**config.mk**
```make
export PLATFORM = asap7
export DESIGN_NAME = pulse_conditioner_flat
export DESIGN_NICKNAME = d
export VERILOG_FILES = /design/src/rtl/pulse_conditioner_if.sv /design/src/rtl/pulse_conditioner.sv /design/src/flat_wrapper.sv
export SDC_FILE = /design/constraint.sdc
export NUM_CORES = 1
export LEC_CHECK = 0
export BUFFER_PORTS_ARGS = -buffer_cell BUFx2_ASAP7_75t_R
export CAP_MARGIN = 20
export CORE_ASPECT_RATIO = 0.8
export CORE_MARGIN = 1
export CORE_UTILIZATION = 27
export CORNER = TC
export CTS_CLUSTER_SIZE = 40
export DETAILED_ROUTE_END_ITERATION = 8
export GPL_TIMING_DRIVEN = 0
export PLACE_DENSITY = 0.48
export SYNTH_ARGS = -nofsm -noshare
export SYNTH_HDL_FRONTEND = slang
export SYNTH_SLANG_ARGS = --single-unit
```
**constraint.sdc**
```tcl
# times in ps, capacitances in fF
create_clock -name clk -period 330 [get_ports clk]
set_input_delay 66 -clock clk [delete_from_list [all_inputs] [get_ports clk]]
set_output_delay 66 -clock clk [all_outputs]
set_load 10 [all_outputs]
```
**src/rtl/pulse_conditioner_if.sv**
```systemverilog
// Signal bundle between the raw pad pulse source and the pulse conditioner.
// The slave side is the conditioner; the master side drives raw_pulse and observes results.
interface pulse_conditioner_if;
   logic       raw_pulse;
   logic       clean_pulse;
   logic       clk_by_5;
   logic [7:0] pulse_width;
   logic       width_valid;
   logic       width_sat;
   logic       glitch;

   modport master (
      output raw_pulse,
      input  clean_pulse,
      input  clk_by_5,
      input  pulse_width,
      input  width_valid,
      input  width_sat,
      input  glitch
   );

   modport slave (
      input  raw_pulse,
      output clean_pulse,
      output clk_by_5,
      output pulse_width,
      output width_valid,
      output width_sat,
      output glitch
   );
endinterface

```
**src/rtl/pulse_conditioner.sv**
```systemverilog
// Synchronises a raw pad pulse, rejects short glitches, enforces a low gap between pulses,
// measures qualified pulse width and generates a free-running divide-by-5 clock.
module pulse_conditioner #(
   parameter int unsigned MIN_WIDTH  = 3,
   parameter int unsigned MAX_WIDTH  = 255,
   parameter int unsigned GAP_CYCLES = 4
) (
   input logic           clk,
   input logic           rst,
   pulse_conditioner_if.slave pc
);

   localparam logic [7:0] MinW = 8'(MIN_WIDTH);
   localparam logic [7:0] MaxW = 8'(MAX_WIDTH);
   localparam logic [3:0] GapN = 4'(GAP_CYCLES);

   typedef enum logic [1:0] {StIdle, StQualify, StActive, StGap} state_e;

   state_e     state_q, state_d;
   logic       sync1_q, s_in;
   logic [7:0] width_cnt_q, width_cnt_d;
   logic [3:0] gap_cnt_q, gap_cnt_d;
   logic [2:0] div_q, div_d;
   logic       clk5_q, clk5_d;
   logic       clean_q, clean_d;
   logic [7:0] pw_q, pw_d;
   logic       valid_q, valid_d;
   logic       sat_q, sat_d;
   logic       glitch_q, glitch_d;

   always_ff @(posedge clk) begin
      if (rst) begin
         sync1_q     <= 1'b0;
         s_in        <= 1'b0;
         state_q     <= StIdle;
         width_cnt_q <= '0;
         gap_cnt_q   <= '0;
         div_q       <= '0;
         clk5_q      <= 1'b0;
         clean_q     <= 1'b0;
         pw_q        <= '0;
         valid_q     <= 1'b0;
         sat_q       <= 1'b0;
         glitch_q    <= 1'b0;
      end else begin
         sync1_q     <= pc.raw_pulse;
         s_in        <= sync1_q;
         state_q     <= state_d;
         width_cnt_q <= width_cnt_d;
         gap_cnt_q   <= gap_cnt_d;
         div_q       <= div_d;
         clk5_q      <= clk5_d;
         clean_q     <= clean_d;
         pw_q        <= pw_d;
         valid_q     <= valid_d;
         sat_q       <= sat_d;
         glitch_q    <= glitch_d;
      end
   end

   // Divider phase 1 and 2 map to the high portion so the output is high right after reset.
   always_comb begin
      div_d  = (div_q == 3'd4) ? 3'd0 : div_q + 3'd1;
      clk5_d = (div_d == 3'd1) || (div_d == 3'd2);
   end

   always_comb begin
      state_d     = state_q;
      width_cnt_d = width_cnt_q;
      gap_cnt_d   = gap_cnt_q;
      clean_d     = clean_q;
      pw_d        = pw_q;
      sat_d       = sat_q;
      valid_d     = 1'b0;
      glitch_d    = 1'b0;
      unique case (state_q)
         StIdle: begin
            clean_d = 1'b0;
            if (s_in) begin
               width_cnt_d = 8'd1;
               if (MinW == 8'd1) begin
                  state_d = StActive;
                  clean_d = 1'b1;
               end else begin
                  state_d = StQualify;
               end
            end
         end
         StQualify: begin
            if (s_in) begin
               width_cnt_d = width_cnt_q + 8'd1;
               if (width_cnt_d == MinW) begin
                  state_d = StActive;
                  clean_d = 1'b1;
               end
            end else begin
               glitch_d = 1'b1;
               state_d  = StIdle;
            end
         end
         StActive: begin
            if (!s_in || (width_cnt_q == MaxW)) begin
               clean_d   = 1'b0;
               pw_d      = width_cnt_q;
               sat_d     = s_in;
               valid_d   = 1'b1;
               gap_cnt_d = '0;
               state_d   = StGap;
            end else begin
               width_cnt_d = width_cnt_q + 8'd1;
               clean_d     = 1'b1;
            end
         end
         StGap: begin
            clean_d = 1'b0;
            if (s_in) begin
               gap_cnt_d = '0;
            end else begin
               gap_cnt_d = gap_cnt_q + 4'd1;
               if (gap_cnt_d == GapN) state_d = StIdle;
            end
         end
         default: state_d = StIdle;
      endcase
   end

   assign pc.clean_pulse = clean_q;
   assign pc.clk_by_5    = clk5_q;
   assign pc.pulse_width = pw_q;
   assign pc.width_valid = valid_q;
   assign pc.width_sat   = sat_q;
   assign pc.glitch      = glitch_q;

endmodule

```
**src/flat_wrapper.sv**
```systemverilog
// flat-port wrapper written by rule: the top's interface ports become plain ports
module pulse_conditioner_flat 
#(
   parameter int unsigned MIN_WIDTH  = 3,
   parameter int unsigned MAX_WIDTH  = 255,
   parameter int unsigned GAP_CYCLES = 4
)
  (clk, rst, pc_raw_pulse, pc_clean_pulse, pc_clk_by_5, pc_pulse_width, pc_width_valid, pc_width_sat, pc_glitch);
  pulse_conditioner_if pc_i ();
  input logic clk;
  input logic rst;
  input wire logic [$bits(pc_i.raw_pulse)-1:0] pc_raw_pulse;
  output wire logic [$bits(pc_i.clean_pulse)-1:0] pc_clean_pulse;
  output wire logic [$bits(pc_i.clk_by_5)-1:0] pc_clk_by_5;
  output wire logic [$bits(pc_i.pulse_width)-1:0] pc_pulse_width;
  output wire logic [$bits(pc_i.width_valid)-1:0] pc_width_valid;
  output wire logic [$bits(pc_i.width_sat)-1:0] pc_width_sat;
  output wire logic [$bits(pc_i.glitch)-1:0] pc_glitch;
  assign pc_i.raw_pulse = pc_raw_pulse;
  assign pc_clean_pulse = pc_i.clean_pulse;
  assign pc_clk_by_5 = pc_i.clk_by_5;
  assign pc_pulse_width = pc_i.pulse_width;
  assign pc_width_valid = pc_i.width_valid;
  assign pc_width_sat = pc_i.width_sat;
  assign pc_glitch = pc_i.glitch;
  pulse_conditioner #(.MIN_WIDTH(MIN_WIDTH), .MAX_WIDTH(MAX_WIDTH), .GAP_CYCLES(GAP_CYCLES)) u_core (.clk(clk), .rst(rst), .pc(pc_i));
endmodule
```
==> impl_metrics.json, run 1 <==
{
  "drive_gt1_share_pct": 39.41,
  "wirelength_um": 405,
  "slew-limit-headroom_pct": 79.17,
  "worstMarginPinSlew_ps": 66.66,
  "pin_count": 16,
  "drt_iter0_drc": 42,
  "status": "finished clean",
  "vias": 1543,
  "io_buffers": 14,
  "synthDistinctLibCells": 29,
  "grt_pass1_vias": 1435,
  "fin_setup_tns_ps": 0,
  "dr_wl_m3_um": 167,
  "via_per_inst": 5.867,
  "setup_violations": 0,
  "syn-num-nets": 185,
  "endpoint_kind": "register",
  "drc": 0,
  "final_area_um2": 26.67,
  "leakagePower_nw": 25.24,
  "most-common-layout-cells": "32 x DFFHQNx1, 30 x INVx1, 25 x BUFx2",
  "dr.max_layer_used": "M5",
  "yosysWarnings": 1,
  "die_y_um": 10.31,
  "multi_input_area_um2": 11.75,
  "cts_tree": "built",
  "numClockSinks": 32,
  "initial_core_util_pct": 27.89,
  "cp.arrival_ps": 352,
  "coreArea_um2": 83.54,
  "grt_max_degree": 11,
  "worstSetupPathType": "register to register",
  "cts_root_buffer": "BUFx2",
  "fill_cells": 405,
  "maxSlewViolCount": 0,
  "final_antenna_net_count": 0,
  "fin_crit_sh_pct": 94.79,
  "fp.dieW_um": 12.39,
  "max-cap-violations": 0,
  "avgSynthCellArea_um2": 0.1280,
  "htree_levels": 2,
  "worst_slack_ps": 17.20,
  "cts.repair.resized": 0,
  "cp.required_ps": 369,
  "clk_pin_slew_worst_paths_ps": 30,
  "hold_class": "input port to register",
  "area_growth_pct": 14.45,
  "wl_per_cell_um": 1.540,
  "yosysSeqAreaShare_pct": 40.05,
  "wl_m2_um": 200,
  "grt_usage_pct": 4.083,
  "seq_area_um2": 9.331,
  "grt_pass1_wl_um": 674,
  "dieArea_um2": 127.7,
  "grt-ovfl-total": 0,
  "r2r_setup_slack_ps": 17,
  "place_area_um2": 26.07,
  "hold_buffers": 0,
  "nets": 206,
  "ys_ff_latch": 32,
  "pwr_density_cell_nw_per_um2": 8364,
  "reg2reg_depth": 6,
  "postCtsSetupRepairBufs": 0,
  "antenna_cells": 0,
  "startpoint_type": "register",
  "critPathMaxFanout": 9,
  "m4_length_um": 29,
  "finClkSkew_ps": 3.976,
  "clock_latency_ps": 50,
  "place_ws_ps": 18.15,
  "dp_cells": 256,
  "mostFrequentLayoutCell": "DFFHQNx1",
  "finalNonFillerCells": 263,
  "min_delay_path_depth": 2,
  "numCtsBuffers": 5,
  "rows": 30,
  "hold_viol_final": 0,
  "drt-pass1-iter-count": 3,
  "dp_hpwl_um": 300.3,
  "irDropWorstVdd_v": 0.002152,
  "gp_congestion": 0.5103,
  "fmax_ghz": 3.197,
  "clk_path_buf_depth": 2,
  "min_period_ps": 312.8,
  "rsz0062_at_grt": "false",
  "netlist_area_um2": 23.30,
  "syn_inst": 182
}
-- where the power goes --
part            total, W  switching, W  internal [W]
Sequential      0.000124    0.00000366      0.000120
Clock          0.0000647     0.0000382     0.0000265
Combinational  0.0000344     0.0000189     0.0000155
Total           0.000223     0.0000608      0.000162
-- cell usage after synthesis, drive strengths merged --
cell | count | area, µm²
XNOR2 | 7 | 1.137
AO221 | 2 | 0.2916
OA21 | 8 | 0.8165
AO21 | 5 | 0.4374
DFFHQN | 32 | 9.331
AOI221 | 1 | 0.2041
XOR2 | 2 | 0.3208
NOR2 | 11 | 1.021
BUF | 10 | 0.9040
AND4 | 2 | 0.2041
AND3 | 9 | 0.7873
OR4 | 5 | 0.5249
NAND2 | 12 | 1.050
AO32 | 1 | 0.1166
OR3 | 5 | 0.4374
INV | 30 | 1.312
AOI211 | 1 | 0.1750
OA211 | 17 | 1.983
AND2 | 9 | 0.7873
AOI21 | 2 | 0.2333
OR5 | 4 | 0.4957
OAI21 | 4 | 0.4666
OR2 | 3 | 0.2624
-- layout make-up --
| type | instances | share of cell area, % |
|---|---|---|
| Multi-Input combinational cell | 110 | 44.07 |
| Sequential cell | 32 | 34.99 |
| Tap cell | 60 | 6.561 |
| Inverter | 30 | 4.921 |
| Timing Repair Buffer | 14 | 3.827 |
| Buffer | 10 | 3.390 |
| Clock buffer | 7 | 2.242 |
-- flip-flops by register name (all words and copies together), names as in the netlist --
register,flops
u_core.pc.width_sat,1
u_core.sync1_q,1
u_core.div_q,3
u_core.pc.width_valid,1
u_core.pc.clk_by_5,1
u_core.gap_cnt_q,4
u_core.pc.pulse_width,8
u_core.width_cnt_q,8
u_core.pc.glitch,1
u_core.state_q,2
u_core.s_in,1
u_core.pc.clean_pulse,1
-- final timing paths --
path	from	end
worst min-delay path	pc_raw_pulse	u_core.sync1_q
worst max register to register	u_core.width_cnt_q[3]	u_core.gap_cnt_q[3]
worst min register to register	u_core.sync1_q	u_core.s_in
worst max-delay path	u_core.width_cnt_q[3]	u_core.gap_cnt_q[3]
-- worst max-delay path, stage by stage (launching register included) --
cell and delay [ps]:
DFFHQNx1 78, OR4x2 62, OA211x2 37, BUFx6f 22, OR5x1 58, XNOR2x1 31
NOR2x2 11
-- logic make-up after synthesis --
kind of cell              after synthesis  synth area share (%)
DFF                                    32                 40.05
buffers and inverters                  40                 9.512
and+or+nand+nor                        60                 23.90
xor gates and xnor gates                9                 6.258
AOI/OAI and AO/OA                      41                 20.28
-- stage by stage --
step                      hold slack, ps  util (%)  power [W]
final                              29.24     31.92  0.0002230
after global routing               24.12     31.92  0.0002299
after CTS                          27.10     31.92  0.0002247
after detailed placement           49.74     31.20  0.0001636
after global placement             48.90     31.20  0.0001636
after floorplan                    48.85         -  0.0001591
-- layer usage --
layer | vias up | GRT usage, %
M7 | - | 0
M6 | 0 | 0
M5 | 0 | 1.374
M4 | 14 | 1.808
M3 | 49 | 6.664
M2 | 829 | 10.36
M1 | 651 | -
(Power assumes the default switching activity.)
==> inputs of run 2 (changes only) <==
--- a/config.mk
+++ b/config.mk
@@ -9,12 +9,14 @@
 export CAP_MARGIN = 20
 export CORE_ASPECT_RATIO = 0.8
 export CORE_MARGIN = 1
-export CORE_UTILIZATION = 27
+export CORE_UTILIZATION = 45
 export CORNER = TC
 export CTS_CLUSTER_SIZE = 40
 export DETAILED_ROUTE_END_ITERATION = 8
 export GPL_TIMING_DRIVEN = 0
-export PLACE_DENSITY = 0.48
+export PLACE_DENSITY = 0.68
+export RECOVER_POWER = 50
+export SKIP_CTS_REPAIR_TIMING = 1
 export SYNTH_ARGS = -nofsm -noshare
 export SYNTH_HDL_FRONTEND = slang
 export SYNTH_SLANG_ARGS = --single-unit
==> run 2 against run 1 <==
Effect of this change: combinational power is 1% higher; non-clock buffer count unchanged; register-to-register slack gained 2 ps; clock skew up 0.33 ps; sequential cell count unchanged; core utilization rose by 21 points; sequential share of layout area up 0.50 points; total power about the same; clock power about the same; die area down 34%; final cell count decreased by 4.9%; first-iteration DRC count up 4.8%; largest cell class unchanged; largest power group unchanged.
==> impl_metrics.json, run 2 (synthesized netlist as in run 1, its figures left out) <==
{
  "wl_per_cell_um": 1.548,
  "grt_pass1_vias": 1476,
  "cts_tree": "built",
  "vias": 1616,
  "pwr_density_cell_nw_per_um2": 8491,
  "pin_count": 16,
  "initial_core_util_pct": 46.95,
  "wirelength_um": 387,
  "io_buffers": 14,
  "worstSetupPathType": "register to register",
  "clk_pin_slew_worst_paths_ps": 29,
  "p_sw_w": 0.00006066,
  "nets": 206,
  "setup_violations": 0,
  "cp.arrival_ps": 353,
  "numCtsBuffers": 5,
  "m3_usage_pct": 11.28,
  "clock_latency_ps": 51,
  "max-cap-violations": 0,
  "grt-ovfl-total": 0,
  "dp_cells": 242,
  "final_antenna_net_count": 0,
  "leakagePower_nw": 25.24,
  "antenna_cells": 0,
  "drc": 0,
  "pwr-share-seq_pct": 55.5,
  "gp_congestion": 0.5205,
  "dr_wl_m3_um": 179,
  "slew-limit-headroom_pct": 77.33,
  "drt_iter0_drc": 44,
  "dp_hpwl_um": 284.5,
  "min_delay_path_depth": 2,
  "htree_levels": 2,
  "final_area_um2": 26.29,
  "wl_m2_um": 159,
  "worstMarginPinSlew_ps": 72.54,
  "p_int_w": 0.0001625,
  "status": "finished clean",
  "combPwrFrac_pct": 15.6,
  "fill_cells": 262,
  "maxSlewViolCount": 0,
  "use_m4_pct": 2.380,
  "rsz0062_at_grt": "false",
  "rows": 23,
  "hold_class": "input port to register",
  "dieArea_um2": 84.72,
  "finalPower_w": 0.0002232,
  "finalNonFillerCells": 250,
  "cts_root_buffer": "BUFx2",
  "grt_pass1_wl_um": 650,
  "min_period_ps": 311.2,
  "grt_busiest_layer": "M2",
  "clk_path_buf_depth": 2,
  "m4_length_um": 39,
  "fin_setup_tns_ps": 0,
  "m2_usage_pct": 13.96,
  "drt-pass1-iter-count": 4,
  "pwr-share-clk_pct": 28.9,
  "fmax_ghz": 3.213,
  "drive_gt1_share_pct": 39.71,
  "most-common-layout-cells": "32 x DFFHQNx1, 30 x INVx1, 27 x BUFx2",
  "switching_share_pct": 27.17,
  "seq_area_um2": 9.331,
  "coreArea_um2": 49.63,
  "area_growth_pct": 12.83,
  "endpoint_kind": "register",
  "irDropWorstVdd_v": 0.002731,
  "critPathMaxFanout": 9,
  "reg2reg_depth": 6,
  "fin_crit_sh_pct": 94.30,
  "cp.required_ps": 372,
  "numClockSinks": 32,
  "fp.dieW_um": 10.04,
  "finClkSkew_ps": 4.303,
  "hold_viol_final": 0,
  "die_y_um": 8.435,
  "mostFrequentLayoutCell": "DFFHQNx1",
  "grt_max_degree": 11,
  "multi_input_area_um2": 11.75,
  "place_area_um2": 25.66,
  "startpoint_type": "register",
  "via_per_inst": 6.464,
  "fin_util_pct": 52.97,
  "grt_usage_pct": 6.095
}
## run 2: final cells by class
cell class	instances	share of cell area (%)
inverter	30	4.992
tap	46	5.103
sequential	32	35.50
buffer	10	3.439
multi-input combinational	110	44.70
timing repair buffer	14	3.882
clock buffer	8	2.385
## run 2: final timing paths
path / from / end / slack, ps
max: u_core.width_cnt_q[3] / u_core.gap_cnt_q[3] / 19
min: pc_raw_pulse / u_core.sync1_q / 30
max reg2reg: u_core.width_cnt_q[3] / u_core.gap_cnt_q[3] / 19
min reg2reg: u_core.sync1_q / u_core.s_in / 49
## run 2: power groups by stage
stage / Sequential [W] / Clock (W) / Combinational (W)
finish: 0.000124 / 0.0000645 / 0.0000348
global route: 0.000124 / 0.0000682 / 0.0000363
CTS: 0.000124 / 0.0000650 / 0.0000349
detailed placement: 0.000129 / 0 / 0.0000348
global placement: 0.000129 / 0 / 0.0000342
floorplan: 0.000129 / 0 / 0.0000306
## run 2: critical path, stage by stage, from the launching register on
cell and delay [ps]:
DFFHQNx1 78, OR4x2 62, OA211x2 38, BUFx6f 23, OR5x1 59, XNOR2x1 31
NOR2x2 11
## run 2: through the flow
step | hold WS [ps] | setup WS (ps)
after floorplan | 48.85 | 32.07
after global placement | 49.06 | 19.18
after detailed placement | 49.52 | 17.31
after CTS | 28.63 | 19.22
after global routing | 25.49 | 12.19
final | 30.49 | 18.81
## run 2: layer usage
| metal | part of all wire [%] | vias up |
|---|---|---|
| M7 | 0 | - |
| M6 | 0 | 0 |
| M5 | 2.6 | 0 |
| M4 | 10 | 14 |
| M3 | 46 | 96 |
| M2 | 41 | 854 |
| M1 | - | 652 |
==> inputs of run 3 (changes only) <==
--- a/config.mk
+++ b/config.mk
@@ -9,12 +9,11 @@
 export CAP_MARGIN = 20
 export CORE_ASPECT_RATIO = 0.8
 export CORE_MARGIN = 1
-export CORE_UTILIZATION = 45
+export CORE_UTILIZATION = 30
 export CORNER = TC
-export CTS_CLUSTER_SIZE = 40
 export DETAILED_ROUTE_END_ITERATION = 8
 export GPL_TIMING_DRIVEN = 0
-export PLACE_DENSITY = 0.68
+export PLACE_DENSITY = 0.51
 export RECOVER_POWER = 50
 export SKIP_CTS_REPAIR_TIMING = 1
 export SYNTH_ARGS = -nofsm -noshare
==> run 3 against run 2 <==
Effect of this change: wire length grew 5.9%; total power grew 9.9%; fmax shrank 1.3%; non-clock buffer count is the same; clock power grew 35%; critical path depth is the same; final area grew 2.1%; highest routed layer unchanged; combinational power is essentially flat; via count shrank 4.7%; register-to-register slack lost 4 ps; die area grew 38%; core utilization shrank 17 points.
==> impl_metrics.json, run 3 (synthesized netlist as in run 1, its figures left out) <==
{
  "status": "finished clean",
  "max-cap-violations": 0,
  "worstMarginPinSlew_ps": 70.63,
  "dp_cells": 252,
  "via_per_inst": 5.923,
  "area_growth_pct": 15.21,
  "grt_max_degree": 11,
  "fin_util_pct": 36.33,
  "final_antenna_net_count": 0,
  "pin_count": 16,
  "finalNonFillerCells": 260,
  "drt-pass1-iter-count": 3,
  "grt_usage_pct": 4.403,
  "initial_core_util_pct": 31.53,
  "hold_ws_ps": 28.84,
  "wl_m2_um": 193,
  "rows": 28,
  "finalPower_w": 0.0002453,
  "leakagePower_nw": 25.72,
  "hold_class": "input port to register",
  "maxSlewViolCount": 0,
  "finClkSkew_ps": 4.426,
  "fill_cells": 370,
  "clock_latency_ps": 52,
  "cts_tree": "built",
  "hold_viol_final": 0,
  "numClockSinks": 32,
  "pwr_density_cell_nw_per_um2": 9137,
  "vias": 1540,
  "drc": 0,
  "grt_pass1_vias": 1380,
  "dr_wl_m3_um": 172,
  "drt_iter0_drc": 41,
  "dieArea_um2": 117.1,
  "startpoint_type": "register",
  "cp.arrival_ps": 355,
  "slew-limit-headroom_pct": 77.93,
  "clk_pin_slew_worst_paths_ps": 32,
  "endpoint_kind": "register",
  "wirelength_um": 410,
  "fin_crit_sh_pct": 95.52,
  "fmax_ghz": 3.172,
  "clk_path_buf_depth": 2,
  "htree_levels": 2,
  "cts_root_buffer": "BUFx2",
  "mostFrequentLayoutCell": "DFFHQNx1",
  "io_buffers": 14,
  "fp.dieW_um": 11.85,
  "nets": 206,
  "min_period_ps": 315.2,
  "setup_violations": 0,
  "critPathMaxFanout": 9,
  "dp_hpwl_um": 300.5,
  "drive_gt1_share_pct": 39.71,
  "antenna_cells": 0,
  "m4_length_um": 36,
  "worstSetupPathType": "register to register",
  "die_y_um": 9.882,
  "gp_congestion": 0.5027,
  "grt-ovfl-total": 0,
  "coreArea_um2": 73.89,
  "numCtsBuffers": 5,
  "rsz0062_at_grt": "false",
  "grt_pass1_wl_um": 656,
  "most-common-layout-cells": "32 x DFFHQNx1, 30 x INVx1, 25 x BUFx2",
  "cp.required_ps": 370,
  "wl_per_cell_um": 1.577,
  "fin_setup_tns_ps": 0,
  "irDropWorstVdd_v": 0.002163
}
-- run 3: metal layers --
metal / vias up / global-route usage (%) / share of wire (%)
M5: 0 / 1.106 / 1.7
M3: 61 / 7.143 / 42
M7: - / 0 / 0
M1: 652 / - / -
M4: 12 / 1.978 / 8.8
M6: 0 / 0 / 0
M2: 815 / 11.48 / 47
-- run 3: power by group --
group          switching (W)  internal [W]  leakage [nW]
Sequential        0.00000361      0.000120          7.06
Clock              0.0000408     0.0000461          1.09
Combinational      0.0000190     0.0000155          17.6
Total              0.0000634      0.000182          25.7
-- run 3: worst paths after layout --
path                              start                   to  slack, ps  depth (start not counted)
setup / recovery  u_core.width_cnt_q[3]  u_core.gap_cnt_q[3]         15                          6
hold / removal             pc_raw_pulse       u_core.sync1_q         29                          2
setup reg to reg  u_core.width_cnt_q[3]  u_core.gap_cnt_q[3]         15                          6
hold reg to reg          u_core.sync1_q          u_core.s_in         49                          1
-- run 3: worst max-delay path: stages, from the launching register on --
cell and delay, ps:
DFFHQNx1 79, OR4x2 63, OA211x2 37, BUFx6f 22, OR5x1 58, XNOR2x1 31, NOR2x2 11
-- run 3: layout make-up --
class	instances	area (µm²)	area share (%)
repair buffers	14	1.021	3.802
multi-input cells	110	11.75	43.78
flip-flops and latches	32	9.331	34.76
clock buffers	8	0.8894	3.313
well taps	56	1.633	6.084
plain buffers	10	0.9040	3.368
inverters	30	1.312	4.889
-- run 3: through the flow --
stage	worst slack, ps	cell area, µm²
detailed placement	17.12	25.95
floorplan	32.07	23.30
global route	5.044	26.84
finish	14.79	26.84
global placement	15.49	25.95
CTS	14.98	26.84
